File: src/rtl/shiftreg_serdes.sv
// shiftreg_serdes: universal shift register with a burst serialiser/deserialiser.
// Parallel load, single-step logical/arithmetic/rotate shifts in either direction,
// K bits per step, and an en-paced burst that moves a full word through sout/sin.

module shiftreg_serdes #(
  parameter int W = 8,
  parameter int K = 1
) (
  input  logic         clk,
  input  logic         rst,
  input  logic [W-1:0] in,
  input  logic         load,
  input  logic         shift,
  input  logic         dir,
  input  logic [1:0]   mode,
  input  logic [K-1:0] sin,
  input  logic         start,
  input  logic         en,
  output logic [W-1:0] out,
  output logic [K-1:0] sout,
  output logic         busy,
  output logic         done
);

  localparam int N  = W / K;
  localparam int CW = $clog2(N + 1);

  // Reject geometries where a word is not a whole number of K-bit groups.
  generate
    if (W < 2 || K < 1 || K >= W || (W % K) != 0) begin : g_bad_params
      $error("shiftreg_serdes: illegal W/K combination");
    end
  endgenerate

  typedef enum logic {
    IDLE = 1'b0,
    RUN  = 1'b1
  } state_t;

  state_t         state, state_nxt;
  logic [W-1:0]   data, data_nxt;
  logic [CW-1:0]  cnt, cnt_nxt;
  logic           dir_lat, dir_lat_nxt;
  logic [1:0]     mode_lat, mode_lat_nxt;
  logic           done_nxt;

  logic           eff_dir;
  logic [1:0]     eff_mode;
  logic [K-1:0]   fill_left;
  logic [K-1:0]   fill_right;
  logic [W-1:0]   stepped;

  // A running burst keeps the direction and mode captured at start.
  assign eff_dir  = (state == RUN) ? dir_lat  : dir;
  assign eff_mode = (state == RUN) ? mode_lat : mode;

  assign out  = data;
  assign busy = (state == RUN);
  assign sout = eff_dir ? data[K-1:0] : data[W-1:W-K];

  // Compute the value the register would take after one step in the effective direction/mode.
  always_comb begin
    fill_left  = sin;
    fill_right = sin;
    stepped    = data;
    if (eff_mode == 2'b10) begin
      fill_left = data[W-1:W-K];
    end
    case (eff_mode)
      2'b01:   fill_right = {K{data[W-1]}};
      2'b10:   fill_right = data[K-1:0];
      default: fill_right = sin;
    endcase
    if (eff_dir) begin
      stepped = {fill_right, data[W-1:K]};
    end else begin
      stepped = {data[W-K-1:0], fill_left};
    end
  end

  // Next-state logic: load beats a burst step, which beats start, which beats a manual shift.
  always_comb begin
    state_nxt    = state;
    data_nxt     = data;
    cnt_nxt      = cnt;
    dir_lat_nxt  = dir_lat;
    mode_lat_nxt = mode_lat;
    done_nxt     = 1'b0;
    if (load) begin
      data_nxt  = in;
      state_nxt = IDLE;
      cnt_nxt   = '0;
    end else if (state == RUN) begin
      if (en) begin
        data_nxt = stepped;
        cnt_nxt  = cnt + CW'(1);
        if (cnt == CW'(N - 1)) begin
          state_nxt = IDLE;
          done_nxt  = 1'b1;
        end
      end
    end else if (start) begin
      state_nxt    = RUN;
      cnt_nxt      = '0;
      dir_lat_nxt  = dir;
      mode_lat_nxt = mode;
    end else if (shift) begin
      data_nxt = stepped;
    end
  end

  // State register with asynchronous active-low reset.
  always_ff @(posedge clk or negedge rst) begin
    if (!rst) begin
      state    <= IDLE;
      data     <= '0;
      cnt      <= '0;
      dir_lat  <= 1'b0;
      mode_lat <= 2'b00;
      done     <= 1'b0;
    end else begin
      state    <= state_nxt;
      data     <= data_nxt;
      cnt      <= cnt_nxt;
      dir_lat  <= dir_lat_nxt;
      mode_lat <= mode_lat_nxt;
      done     <= done_nxt;
    end
  end

endmodule

File: config.mk
export PLATFORM = ihp-sg13g2
export DESIGN_NAME = shiftreg_serdes
export DESIGN_NICKNAME = d
export VERILOG_FILES = /design/src/rtl/shiftreg_serdes.sv
export SDC_FILE = /design/constraint.sdc
export NUM_CORES = 1
export LEC_CHECK = 0
export BUFFER_PORTS_ARGS = -buffer_cell sg13g2_buf_2
export CAP_MARGIN = 20
export CORE_AREA = 18 18 81 84
export CTS_CLUSTER_SIZE = 7
export DETAILED_ROUTE_END_ITERATION = 10
export DIE_AREA = 0 0 99 102
export GPL_TIMING_DRIVEN = 0
export PLACE_DENSITY_LB_ADDON = 0.12
export SLEW_MARGIN = 25
export SYNTH_ARGS = -nofsm -noshare
export SYNTH_HDL_FRONTEND = slang
export SYNTH_SLANG_ARGS = --single-unit
File: constraint.sdc
create_clock -name clk -period 1.25 [get_ports clk]
set_input_delay 0.1875 -clock clk [delete_from_list [all_inputs] [get_ports clk]]
set_output_delay 0.1875 -clock clk [all_outputs]
set_load 0.03 [all_outputs]
# Word-level counts from Yosys, hierarchy flattened
# Index checks and enable logic that the tools add are counted.
# Widths: inputs -> output; s select.
word_totals:
  register_bits: 17
  latch_bits: 0
  mem_bits_rw: 0
  romBits: 0
  input_bits: 18
  output_inout_bits: 11
  word_cells: 43
  memories: 0
classes:
  n_addsub: 1
  n_mul: 0
  n_div: 0
  n_lt_le_gt_ge: 0
  n_eq_ne: 5
  shift: 0
  muxes: 24
  bitwise_logic: 2
  reduce_logical: 5
ops:
  columns: ["operator", "n"]
  rows:
  - ["$mux 8", 6]
  - ["$mux 4", 4]
  - ["$mux 1", 12]
  - ["$reduce_and 3->1", 2]
  - ["$reduce_bool 3->1", 2]
  - ["$add 4x1->4 const B", 1]
  - ["$eq 4x3->1 const B", 1]
  - ["$ne 3x2->1 const B", 1]
  - ["$ne 3x3->1 const B", 1]
  - ["$eq 2x1->1 const B", 1]
  - ["$eq 2x2->1 const B", 1]
  - ["$mux 2", 1]
  - ["$not 1->1", 2]
  - ["$pmux 1 s2", 1]
  - ["$reduce_and 2->1", 1]

# Depth between registers and ports, before layout
# Gate-level depths: netlist (run 1).
logic_depth:
  word_depth: 8
  mapped_depth: 6
  mapped_depth_nobuf: 5

# Worst setup path after synthesis (run 1)
# No wires, ideal clock.
synth_path:
  kind: "register to register"
  start: "reg state, in the netlist busy"
  end: "reg data[5], in the netlist out[5]"
  setup_ns: 0.123
  arrival_ns: 0.984
  required_ns: 1.127
  setup_slack_ns: 0.144
  stages_incl_launch_ff: 6
  path_buffers: 1
  period_less_slack_ns: 1.106
  path_cell_list: "dfrbpq_1 -> mux2_2 -> buf_8 -> mux2_1 -> mux2_1 -> mux2_1"
synth_between:
  elab_chain_cells: 6
  word_cells_on_any_way: 11
  cone_classes: "2 x eq/ne; 7 x mux; 2 x reduce/logical"
synth_rtl:
  columns: ["item", "line", "source"]
  rows:
  - ["from (decl)", "40", "state_t state, state_nxt;"]
  - ["from (signal assigned)", "122", "state <= state_nxt;"]
  - ["$mux 1", "54", "assign eff_dir = (state == RUN) ? dir_lat : dir;"]
  - ["$mux 8", "74", "if (eff_dir) begin"]
  - ["$mux 8", "107", "end else if (shift) begin"]
  - ["$mux 8", "102", "end else if (start) begin"]
  - ["$mux 8", "93", "end else if (state == RUN) begin"]
  - ["$mux 8", "89", "if (load) begin"]
  - ["to (signal assigned)", "123", "data <= data_nxt;"]
  - ["to (decl)", "41", "logic [W-1:0] data, data_nxt;"]
# Several ways; a longest one is shown, not always the timed one. The select of a mux whose other input is x is not followed.
# A chain may end at the register's enable or synchronous reset.

# Worst setup path in the final report (run 1)
layout_path:
  start: "reg state, in the netlist busy"
  end: "reg data[2], in the netlist out[2]"
# Same word-level chain as after synthesis.

==> results of run 1 <==
logic make-up (layout without fill, tap and decap cells):
group                  after synthesis  after routing
AND/OR/NAND/NOR                     29             29
multiplexers                        25             25
flip-flops                          17             17
AO/OA/AOI/OAI                       15             15
buffers and inverters                7             51
XOR/XNOR                             4              4
power by group through the flow:
stage          registers [mW]  logic (mW)  clock network, mW
2_1_floorplan           0.941       0.194                  0
3_3_place_gp            0.894       0.354                  0
3_5_place_dp            0.898       0.364                  0
4_1_cts                 0.887       0.378              0.226
5_1_grt                 0.896       0.410              0.253
6_report                0.885       0.379              0.216
metrics by stage:
step	util [%]	cells
after floorplan	-	97
after global placement	51.0	124
after detailed placement	52.3	131
after CTS	54.7	142
after global routing	54.6	141
final	54.6	141
state kept, by name, summed over array words and instances, names as in the netlist:
register / count
busy: 1
cnt: 4
dir_lat: 1
done: 1
mode_lat: 2
out: 8
worst max-delay path, delay by kind of cell (launching register included):
kind            cells  cell delay (ns)
compound gates      1             0.12
buf+inv             4             0.46
flops               1             0.21
mux                 1             0.18
simple gates        1             0.08
cells in the mapped netlist (all sizes together):
cell	n
a21oi	6
a22oi	2
and2	1
buf	3
dfrbpq	17
inv	4
mux2	25
nand2	10
nand2b	1
nand3	4
nand4	2
nor2	3
nor2b	4
nor3	3
nor4	1
o21ai	7
xnor2	2
xor2	2
area by class of cell:
| type | instances | area [µm²] | share of cell area [%] |
|---|---|---|---|
| clock buffers | 5 | 45.4 | 2.07 |
| plain buffers | 2 | 18.1 | 0.829 |
| inverters | 4 | 23.6 | 1.08 |
| multi-input cells | 73 | 902 | 41.2 |
| clock inverters | 3 | 16.3 | 0.746 |
| flip-flops and latches | 17 | 835 | 38.1 |
| repair buffers | 37 | 350 | 16.0 |
worst paths after layout:
path | slack [ns] | endpoint
setup / recovery | 0.07 | out[2]$_DFFE_PN0P_
hold / removal | 0.18 | out[6]$_DFFE_PN0P_
setup reg to reg | 0.07 | out[2]$_DFFE_PN0P_
hold reg to reg | 0.33 | dir_lat$_DFFE_PN0P_
max in group asynchronous | 0.74 | out[3]$_DFFE_PN0P_
min in group clk | 0.20 | dir_lat$_DFFE_PN0P_
routing by layer:
layer / share of wire, % / wire length, µm / vias to the layer above / GRT usage (%)
Metal5: 0 / 0 / - / 0
Metal3: 46 / 1640 / 4 / 8.58
Metal4: 0.28 / 10 / 0 / 0
Metal1: - / - / 442 / -
Metal2: 54 / 1930 / 364 / 14.0
repair_timing:
item | CTS | global route
cloned | 0 | 0
endpoints found under the setup margin | 5 | 7
resized for setup | 4 | 3
pin swaps | 0 | 0
setup buffers | 3 | 0
==> results list, run 1 <==
- The run finished with clean final reports.
- Compound-gate portion of the synthesized area: 7.76%
- Worst R2R Path Depth: 7
* Pins over their slew limit: 0
* Count of mapped cells out of synthesis: 97
- Clock-pin slew was measured on the worst setup and hold paths at 0.06 ns.
- Clock latency on the worst-skew pair, taken at its later pin, is 0.19 ns.
* Cell Area, Placed: 2100 µm²
- Headroom to the max-slew limit came out at 87.7%.
- Total GRT Usage: 5.52%
- Pwr dens: 676 nW/µm²
- Area growth from synthesis to layout: 21.7%
- sg13g2_dfrbpq_1 takes more of the synthesized area than any other cell.
* Number of inserted diodes: 0
* Count of clock tree sinks: 17
- Relative contribution of the clock network to total power: 14.6%
- In this run the worst path has a maximum fanout of 8.
- The die is 99 µm wide.
- The tool flagged a number of max-cap violations equal to 0.
- Per report_power, the sequential group accounts for 59.8% of the total.
- The critical path starts at busy$_DFF_PN0_.
- Synthesized area: 1800 µm²
- Synthesis inferred 17 register bits.
* Period minus WS final: 1.18 ns
- Of the cells placed in the final design, the portion with a size suffix greater than 1 is 28.4%.
* Post-route clock skew: 0.00862 ns
- Number of max-fanout violations in the final report: 0
- Combinational logic is responsible for 25.6% of the overall power.
* Number of tap cells added at floorplan: 0
- Cell internal power was estimated by the tool at 1.12 mW.
- Minimum setup slack in the final design: 0.0740 ns
- Once the floorplan was initialized, standard cells occupied 44.9% of the core.
- Switching share of power: 24.4%
- Buffers placed on the I/O ports in this run total 27.
* Leading cell type in the layout, fill and taps excluded: sg13g2_buf_2
* # nets final: 158
- Post-Place Worst Slack: -0.0481 ns
- Data on the critical path arrives at its endpoint at 1.25 ns.
* Critical Path Start Type: flip-flop
* Top cell type's share of synthesized area: 46.3%
- Walking the worst path, the cells encountered are buf_1, buf_2, buf_1, a22oi_1, nand2_2, buf_2, mux2_1.
- Fill cell instance count of the final layout: 231
- CP max-delay cell: sg13g2_dfrbpq_2
- Total wirelength of the detailed-routed design: 3.58 mm
- Crit path required time: 1.32 ns
- In the finished design, the share of the clock period the worst path needs comes to 94.1%.
- Share of the synthesized netlist area taken by xor and xnor gates: 3.23%
- Setup violations remaining at the end of the flow were counted as 0.
* Setup repair after global routing missed its margin: false
- Across all hold checks on the routed design, the worst slack comes to 0.179 ns.
- Overall power consumption after layout is estimated at 1.48 mW.
* Die Outline Area: 10100 µm²
- At the pin with the least slew margin, the transition time is 0.309 ns.
- Derived from the worst setup path, the maximum achievable clock frequency is 0.850 GHz.
* Clock tree from TritonCTS: built
- Number of antenna violations at the first check in global routing: 0
- Leakage: 125 nW
- Number of violations reported at the end of detailed-routing iteration 0: 52
- The final route contains 810 vias.
- IR Drop Worst-Case VDD: 0.00407 V
- Syn_nets: 115
* Critical path start-end classification: reg2reg
- Entering global routing, the biggest net connects 9 pins.
- Clock tree synthesis inserted a total of 5 buffers.
- 29 I/O pins were placed.
- Gp weighted congestion: 0.472
- Dividing the detail-routed wire length by the instance count gives 25.4 µm.
- Maximum count of clock buffers along a single path: 2
* Quantity of hold-fixing buffers added after cts: 0
- Wire length of the first global-routing pass: 5.86 mm
- Of the post-synthesis cell area, the part taken by muxes is 25.3%.
- For this run, the register share of the synthesized area comes to 46.3%.
- Post-DP HPWL: 2.77 mm
- The number of global-route vias before repair came to 876.
* Combinational family with the most area after synthesis: multiplexers
* CORE AREA: 4010 µm²
- DRT antenna net count: 0
- Number of synthesis warnings: 1
- DRC Markers: 0
- In this run, distinct cell masters in the synthesized netlist total 22.
* Routed via count divided by cell count: 5.74
- Averaged over all synthesized cells, the footprint is 18.6 µm².
- For this design the total switching power over the nets is 0.361 mW.
- For this run, the detailed router's first-pass iteration total came to 2.
- Most frequent cells in the layout: sg13g2_buf_2 (34), sg13g2_mux2_1 (24), sg13g2_dfrbpq_1 (16)
- Cell at the root of the clock tree: sg13g2_buf_2
- Setup total negative slack: 0 ns
- Depth of the CTS H-tree: 2
- Maximum cell stage delay along the critical path: 0.21 ns
- Simple logic cell fraction of the synthesized area: 13.8%
- Sorting the synthesized cells by area gives the leading types as sg13g2_dfrbpq_1 (46%), sg13g2_mux2_1 (24%), sg13g2_nand2_1 (3.6%), sg13g2_o21ai_1 (3.5%), sg13g2_a21oi_1 (3.0%).
- Measured along the y axis, the die boundary spans 102 µm.
- The worst register-to-register path begins at busy$_DFF_PN0_.
* GRT Residual Overflow: 0
- Number of hold violations in the final report: 0
* Kind of end point of the critical path: flip-flop
- Cell area after layout: 2190 µm²
- Number of placement rows: 17
- The path class of the tightest hold or removal check is in2async.
Power figures use the tool's default switching activity.
==> inputs of run 2 (changes only) <==
- ABC_AREA: unset -> 1
- PLACE_DENSITY: unset -> 0.79
- PLACE_DENSITY_LB_ADDON: 0.12 -> unset
==> run 2 against run 1 <==
- clock skew up 0.0023 ns
- die area unchanged
- total power up 14%
- critical path type unchanged
==> results list, run 2 <==
* Reg clk slew, reported paths: 0.05 ns (was 0.06 ns)
* Kind of end point of the critical path: flip-flop (unchanged)
* Clock tree from TritonCTS: built (unchanged)
- Area growth from synthesis to layout: 18.6% (was 21.7%)
- Fill cell instance count of the final layout: 244 (was 231)
- IO Count: 29 (unchanged)
- Post-route clock skew: 0.0109 ns (was 0.00862 ns)
- The largest voltage drop on the vdd net was 0.0102 V (was 0.00407 V).
* Syn_nets: 161 (was 115)
- The total number of yosys warnings was 1 (unchanged).
- Top flip-flop cell by instance count after synthesis: sg13g2_dfrbpq_1 (unchanged)
- The maximum fanout count along the critical path came to 8 (unchanged).
- The final design area excluding fillers was 2270 µm² (was 2190 µm²).
- Initial core utilization: 47.6% (was 44.9%)
- Length of routed wiring on Metal2: 2.20 mm (was 1.93 mm)
- Setup repair after global routing missed its margin: false (unchanged).
- Largest delay contributor family on the critical path: simple AND/OR/NAND/NOR gates (was buffers and inverters)
* Worst skew pair latency: 0.19 ns (about the same)
* Flops & latches, synth: 17 (unchanged)
* Routed len/inst: 20.4 µm (was 25.4 µm)
- Most frequent cells in the layout: sg13g2_nand2_1 (50), sg13g2_buf_2 (34), sg13g2_inv_1 (23) (was sg13g2_buf_2 (34), sg13g2_mux2_1 (24), sg13g2_dfrbpq_1 (16)).
- The number of DRC markers in iteration 0 was 97 (was 52).
* CP max-delay cell: sg13g2_dfrbpq_2 (unchanged)
* Class of the worst hold path: in2async (unchanged)
* Pin count of the biggest net entering global routing: 9 (unchanged)
- The average footprint of a synthesized cell was 13.4 µm² (was 18.6 µm²).
- The arrival time at the worst endpoint is 1.16 ns (was 1.25 ns).
- Metal3 wire length: 1.49 mm (was 1.64 mm)
* Post-CTS setup repair buffer count: 0 (was 3)
- Result of the run: finished, final reports clean (unchanged)
- The category of the worst setup path launch point is a flip-flop (unchanged).
* Count of clock tree sinks: 17 (unchanged)
* Pre-antenna DRT Iters: 4 (was 2)
- The number of vias in the routed layout came to 988 (was 810).
- Number of distinct library cells after synthesis: 18 (was 22)
- The most common cell after layout, fill and taps aside is sg13g2_nand2_1 (was sg13g2_buf_2).
* IO Port Bufs: 27 (unchanged)
- Share of final-layout standard cells stronger than drive strength 1: 25.0% (was 28.4%)
* Portion of the post-synthesis area used by sequential elements: 43.6% (was 46.3%)
* Setup total negative slack: 0 ns (unchanged)
- The share of the clock period used by the worst path is 88.5% (was 94.1%).
* Pwr dens: 744 nW/µm² (was 676 nW/µm²)
- Via count of the first global-routing pass: 1049 (was 876)
* Maximum cell stage delay along the critical path: 0.25 ns (was 0.21 ns)
* Post-route worst hold slack: 0.183 ns (was 0.179 ns)
- Cell types occupying the most area after synthesis: sg13g2_dfrbpq_1 (44%), sg13g2_nand2_1 (19%), sg13g2_inv_1 (5.7%), sg13g2_a21oi_1 (4.7%), sg13g2_nand3_1 (4.7%) (was sg13g2_dfrbpq_1 (46%), sg13g2_mux2_1 (24%), sg13g2_nand2_1 (3.6%), sg13g2_o21ai_1 (3.5%), sg13g2_a21oi_1 (3.0%))
- Number of placement rows: 17 (unchanged)
- The count of buffer and inverter cells on the critical path came to 3 (was 4).
- The final-report max-slew violation count came to 0 (unchanged).
- The HPWL reported at the end of detailed placement came to 3.06 mm (was 2.77 mm).
- The first-pass GRT wire length came to 6.35 mm (was 5.86 mm).
- The share of the core filled with cells is 56.5% (was 54.6%).
- Largest area contributor in the synthesized netlist: sg13g2_dfrbpq_1 (unchanged)
* Metal4 wire length: 58 µm (was 10 µm)
- Count of mapped cells out of synthesis: 143 (was 97)
- The reported leakage power came to 118 nW (was 125 nW).
- GRT Residual Overflow: 0 (unchanged)
* Count leader, synth: sg13g2_nand2_1 (was sg13g2_mux2_1)
* Maximum count of clock buffers along a single path: 2 (unchanged)
* Die Outline Area: 10100 µm² (unchanged)
- Top cell type's share of synthesized area: 43.6% (was 46.3%)
* Cell Area, Placed: 2200 µm² (was 2100 µm²)
- Number of hold violations in the final report: 0 (unchanged)
* Depth of the CTS H-tree: 2 (unchanged)
- The worst relative slew slack is 91.1% (was 87.7%).
* # nets final: 201 (was 158)
* Number of tap cells added at floorplan: 0 (unchanged)
- The number of routed nets with antenna violations is 0 (unchanged).
- Number of max-fanout violations in the final report: 0 (unchanged)
- The final critical path time including I/O delays and setup is 1.11 ns (was 1.18 ns).
* Critical path start-end classification: reg2reg (unchanged)
- Vert. Die Dim: 102 µm (unchanged)
* Max FFs per register: 8 (unchanged)
* Setup violation total in the final timing report: 0 (unchanged)
- The data required time at the worst endpoint is 1.30 ns (was 1.32 ns).
- The area of the mapped netlist came to 1910 µm² (was 1800 µm²).
- The placer's final routability congestion estimate is 0.478 (was 0.472).
- The number of antenna violations at the first check in global routing is 0 (unchanged).
* Cells along the critical path: inv_4, nor2_2, nand2b_2, nand2_2, buf_8, buf_2, a21oi_2, a22oi_1 (was buf_1, buf_2, buf_1, a22oi_1, nand2_2, buf_2, mux2_1)
* Number of inserted diodes: 0 (unchanged)
- Non-filler cells in the finished layout: 184 (was 141)
* FMAX: 0.904 GHz (was 0.850 GHz)
- The remaining design rule violation count came to 0 (unchanged).
- The routed wire length came to 3.75 mm (was 3.58 mm).
- Number of max-capacitance violations reported: 0 (unchanged)
* X dimension of the die: 99 µm (unchanged)
- The slew at the pin closest to its max-slew limit is 0.223 ns (was 0.309 ns).
- Cell at the root of the clock tree: sg13g2_buf_2 (unchanged)
- Routed via count divided by cell count: 5.37 (was 5.74)
* Placed insts: 176 (was 131)
- Commonest cells post-synth: sg13g2_nand2_1 (50), sg13g2_inv_1 (20), sg13g2_dfrbpq_1 (17), sg13g2_a21oi_1 (10), sg13g2_nand3_1 (10) (was sg13g2_mux2_1 (24), sg13g2_dfrbpq_1 (17), sg13g2_nand2_1 (9), sg13g2_o21ai_1 (7), sg13g2_a21oi_1 (6)).
* Number of buffers created by CTS: 5 (unchanged)
- The aggregate global-route resource usage came to 5.69% (was 5.52%).
* CORE AREA: 4010 µm² (unchanged)
-- run 2: changes by cell type after synthesis, moves of 3 or more --
cell	change
sg13g2_nand2_1	+41
sg13g2_nand3_1	+6
sg13g2_a21oi_1	+4
sg13g2_nor2_1	+6
sg13g2_mux2_1	-23
sg13g2_nor2b_1	-4
sg13g2_inv_1	+17
sg13g2_a21oi_2	+3
sg13g2_a22oi_1	+4
-- run 2: routing by layer --
layer	up-vias	part of all wire (%)	global-route usage [%]
Metal2	424	59	15.7
Metal4	0	1.5	0
Metal3	18	40	7.84
Metal5	-	0	0
Metal1	546	-	-
-- run 2: kinds of logic (layout without fill, tap and decap cells) --
kind of cell | Yosys count | after routing | synth area share, %
muxes | 1 | 1 | 0.950
AOI/OAI and AO/OA | 25 | 25 | 13.3
buffers and inverters | 24 | 65 | 11.1
and+or+nand+nor | 76 | 76 | 31.1
DFF | 17 | 17 | 43.6
-- run 2: worst register-to-register path, stage by stage (launching register included) --
cell             delay [ns]
sg13g2_dfrbpq_2        0.25
sg13g2_inv_4           0.06
sg13g2_nor2_2          0.11
sg13g2_nand2b_2        0.09
sg13g2_nand2_2         0.10
sg13g2_buf_8           0.10
sg13g2_buf_2           0.12
sg13g2_a21oi_2         0.05
sg13g2_a22oi_1         0.09
-- run 2: path summary, 6_finish.rpt --
kind | end | slack [ns] | cells after the start | startpoint
worst max-delay path | out[5]$_DFFE_PN0P_ | 0.14 | 8 | busy$_DFF_PN0_
worst min-delay path | out[5]$_DFFE_PN0P_ | 0.18 | 1 | rst
worst max register to register | out[5]$_DFFE_PN0P_ | 0.14 | 8 | busy$_DFF_PN0_
worst min register to register | cnt[1]$_DFFE_PN0P_ | 0.31 | 2 | cnt[1]$_DFFE_PN0P_
max in group asynchronous | out[1]$_DFFE_PN0P_ | 0.52 | 3 | rst
min in group clk | dir_lat$_DFFE_PN0P_ | 0.19 | 2 | dir
-- run 2: report_power, final --
part           internal, mW  total, mW  switching [mW]
Combinational         0.201      0.515           0.314
Clock                0.0866      0.212           0.125
Sequential            0.897      0.961          0.0636
Total                  1.18       1.69           0.502
-- run 2: timing repair --
| item | in CTS | in global routing |
|---|---|---|
| resized for setup | 0 | 3 |
| hold buffers | 0 | 0 |
| endpoints found under the setup margin | 0 | 7 |
-- run 2: cell type report --
class / count / area [µm²] / area share (%)
clock inverter: 3 / 16.3 / 0.721
sequential: 17 / 835 / 36.8
timing repair buffer: 33 / 292 / 12.9
clock buffer: 5 / 45.4 / 2.00
multi-input combinational: 102 / 865 / 38.2
inverter: 21 / 120 / 5.28
buffer: 3 / 92.5 / 4.08
-- run 2: stage by stage --
stage / setup slack, ns / total power, mW
6_report: 0.143 / 1.69
5_1_grt: 0.0291 / 1.79
4_1_cts: 0.0205 / 1.69
3_3_place_gp: 0.266 / 1.45
3_5_place_dp: -0.0576 / 1.48
2_1_floorplan: 0.262 / 1.31
==> inputs of run 3 (changes only) <==
- ABC_AREA: 1 -> unset
- PLACE_DENSITY: 0.79 -> 0.76
==> run 3 against run 2 <==
- fmax fell by 6.4%
- critical path depth decreased by 3
- combinational power down 25%
- count of clock-buffer cells in the layout is the same
- global-route usage down 0.35 points
- die area is the same
- core utilization down 1.5 points
==> results list, run 3 (synthesis gave the netlist of run 1 again) <==
- The power per standard cell area was 673 nW/µm² (was 744 nW/µm²).
* Worst-margin pin slew: 0.281 ns (was 0.223 ns)
* Routed len/inst: 25.4 µm (was 20.4 µm)
- The number of DRC markers in iteration 0 came to 75 (was 97).
- The largest voltage drop on the vdd net came to 0.00405 V (was 0.0102 V).
* Post-Place Worst Slack: -0.115 ns (was -0.0576 ns)
- Depth of the CTS H-tree: 2 (unchanged)
- Setup repair after global routing missed its margin: false (unchanged)
* Quantity of hold-fixing buffers added after cts: 0 (unchanged)
* X dimension of the die: 99 µm (unchanged)
- Largest delay contributor family on the critical path: multiplexers (was simple AND/OR/NAND/NOR gates)
- The number of antenna violations at the first check in global routing is 0 (unchanged).
* Footprint of the multi-input gates: 902 µm² (was 865 µm²)
* Critical path depth: 5 (was 8)
* IO Port Bufs: 27 (unchanged)
- Result of the run: finished, final reports clean (unchanged).
* Most frequent cells in the layout: sg13g2_buf_2 (34), sg13g2_mux2_1 (24), sg13g2_dfrbpq_1 (16) (was sg13g2_nand2_1 (50), sg13g2_buf_2 (34), sg13g2_inv_1 (23))
- The count of clock tree sinks came to 17 (unchanged).
* Vert. Die Dim: 102 µm (unchanged)
* Critical path start-end classification: reg2out (was reg2reg)
- Buffers & Inverters on Critical Path: 3 (unchanged)
- Pre-antenna DRT Iters: 4 (unchanged)
- The arrival time at the worst endpoint came to 0.99 ns (was 1.16 ns).
- The sum of Metal3 wire segment lengths after detailed routing came to 1.64 mm (was 1.49 mm).
- Cell area after layout: 2210 µm² (was 2270 µm²)
- End-of-flow core utilization: 55.0% (was 56.5%)
* Pin count of the biggest net entering global routing: 9 (unchanged)
- The total instance count after detailed placement was 131 (was 176).
* FMAX: 0.846 GHz (was 0.904 GHz)
* IO Count: 29 (unchanged)
- Area growth from synthesis to layout: 22.6% (was 18.6%)
- The number of max-fanout violations in the final report was 0 (unchanged).
- Number of inserted diodes: 0 (unchanged)
* Post-DP HPWL: 2.79 mm (was 3.06 mm)
- DRT antenna net count: 0 (unchanged)
* Clock tree from TritonCTS: built (unchanged)
- The smallest hold slack was 0.125 ns (was 0.183 ns).
- The origin of the worst setup path was busy$_DFF_PN0_ (unchanged).
- The final count of hold timing violations came to 0 (unchanged).
* Cell Area, Placed: 2100 µm² (was 2200 µm²)
- The highest-delay cell along the critical path is sg13g2_dfrbpq_2 (unchanged).
- # nets final: 158 (was 201)
- The critical register-to-register path endpoint is out[7]$_DFFE_PN0P_ (was out[5]$_DFFE_PN0P_).
- Total GRT Usage: 5.34% (was 5.69%)
- Length of routed wiring on Metal2: 1.87 mm (was 2.20 mm)
- Normalized max-slew margin: 88.8% (was 91.1%)
- Switching share of power: 24.2% (was 29.8%)
- Cell repeated most along the worst path: sg13g2_buf_8
* Leakage: 125 nW (was 118 nW)
* Sequential standard cell area: 835 µm² (unchanged)
- The remaining design rule violation count was 0 (unchanged).
- The number of tap instances is 0 (unchanged).
- Die Outline Area: 10100 µm² (unchanged)
- Minimum setup slack in the final design: 0.0682 ns (was 0.143 ns)
* Metal4 wire length: 79 µm (was 58 µm)
- The final-report max-slew violation count was 0 (unchanged).
- Wire length of the first global-routing pass: 5.72 mm (was 6.35 mm)
- Setup total negative slack: 0 ns (unchanged)
- The sequential share of power is 59.5% (was 56.9%).
* Initial core utilization: 44.9% (was 47.6%)
- R2R Setup Slk: 0.11 ns (was 0.14 ns)
* Maximum cell stage delay along the critical path: 0.21 ns (was 0.25 ns)
* Number of buffers created by CTS: 5 (unchanged)
* Reg clk slew, reported paths: 0.06 ns (was 0.05 ns)
- Total wirelength of the detailed-routed design: 3.58 mm (was 3.75 mm)
* Termination of the worst setup path: sout (was out[5]$_DFFE_PN0P_)
* Number of vias in the routed layout: 816 (was 988)
- Period minus WS final: 1.18 ns (was 1.11 ns)
* Share of final-layout standard cells stronger than drive strength 1: 29.1% (was 25.0%)
- Total chip power: 1.48 mW (was 1.69 mW)
- Maximum count of clock buffers along a single path: 2 (unchanged)
- The number of global-route vias before repair is 896 (was 1049).
* Post-route clock skew: 0.00824 ns (was 0.0109 ns)
* Relative contribution of the clock network to total power: 14.4% (was 12.5%)
- The combinational share of power is 26.1% (was 30.5%).
- Kind of end point of the critical path: primary output (was flip-flop)
* Crit path required time: 1.06 ns (was 1.30 ns)
* Worst R2R Path Depth: 7 (was 8)
- Class of the worst hold path: in2reg (was in2async)
- The final-layout fill cell count was 232 (was 244).
- CORE AREA: 4010 µm² (unchanged)
- Final worst path period share: 94.5% (was 88.5%)
- Number of max-capacitance violations reported: 0 (unchanged)
- The post-layout instance count excluding filler cells is 141 (was 184).
- Critical Path Start Type: flip-flop (unchanged)
* Switching power total: 0.359 mW (was 0.502 mW)
- Number of placement rows: 17 (unchanged)
- Reg2Reg Launch Point: busy$_DFF_PN0_ (unchanged)
- GRT Residual Overflow: 0 (unchanged)
- Cell internal power dissipation: 1.13 mW (was 1.18 mW)
* Worst skew pair latency: 0.19 ns (about the same)
- Gp weighted congestion: 0.472 (was 0.478)
- The most common cell after layout, fill and taps aside was sg13g2_buf_2 (was sg13g2_nand2_1).
* Max FFs per register: 8 (unchanged)
- Cells along the critical path: mux2_2, buf_8, buf_8, mux2_1, buf_8 (was inv_4, nor2_2, nand2b_2, nand2_2, buf_8, buf_2, a21oi_2, a22oi_1).
- Critical-path maximum fanout: 8 (unchanged)
- The mean number of vias per cell was 5.79 (was 5.37).
- Cell at the root of the clock tree: sg13g2_buf_2 (unchanged)
* Setup violation total in the final timing report: 0 (unchanged)
-- run 3: cell types whose count changed in the layout (fill, tap and decap cells not counted), moves of 4 or more --
| cell | delta |
|---|---|
| sg13g2_a22oi_1 | -4 |
| sg13g2_nand2_1 | -41 |
| sg13g2_a21oi_1 | -4 |
| sg13g2_mux2_1 | +23 |
| sg13g2_nand3_1 | -6 |
| sg13g2_nor2_1 | -6 |
| sg13g2_inv_1 | -17 |
| sg13g2_nor2b_1 | +4 |
-- run 3: worst register-to-register path, delay by kind of cell (launching register included) --
kind | cells | stage delay (ns)
DFF | 1 | 0.20
and+or+nand+nor | 2 | 0.15
muxes | 1 | 0.16
buffers and inverters | 3 | 0.38
AOI/OAI and AO/OA | 1 | 0.13
-- run 3: worst min path at each step --
stage	to	startpoint	slack, ns	depth (start not counted)
6_report	cnt[1]$_DFFE_PN0P_	load	0.13	2
5_1_grt	cnt[1]$_DFFE_PN0P_	load	0.11	2
4_1_cts	cnt[1]$_DFFE_PN0P_	load	0.12	2
3_5_place_dp	dir_lat$_DFFE_PN0P_	dir_lat$_DFFE_PN0P_	0.31	1
3_3_place_gp	done$_DFF_PN0_	cnt[3]$_DFFE_PN0P_	0.29	1
2_1_floorplan	done$_DFF_PN0_	cnt[3]$_DFFE_PN0P_	0.27	1
-- run 3: power by group through the flow --
stage | clock network [mW] | logic (mW) | registers (mW)
after floorplan | 0 | 0.194 | 0.941
after global placement | 0 | 0.351 | 0.894
after detailed placement | 0 | 0.362 | 0.899
after CTS | 0.221 | 0.375 | 0.886
after global routing | 0.242 | 0.416 | 0.894
final | 0.213 | 0.388 | 0.884
-- run 3: cell type report --
| type | count | area share (%) |
|---|---|---|
| clock buffer | 5 | 2.06 |
| clock inverter | 3 | 0.740 |
| multi-input combinational | 73 | 40.9 |
| inverter | 4 | 1.07 |
| sequential | 17 | 37.8 |
| buffer | 3 | 1.89 |
| timing repair buffer | 36 | 15.5 |
-- run 3: per-layer routing --
metal / vias to the layer above / share of wire (%) / track usage (%)
Metal1: 444 / - / -
Metal2: 358 / 52 / 13.7
Metal3: 14 / 46 / 8.21
Metal4: 0 / 2.2 / 0
Metal5: - / 0 / 0
-- run 3: repair_timing --
action / in CTS / in global routing
endpoints found under the setup margin: 7 / 2
gates resized for setup: 4 / 3
setup buffers: 2 / 0
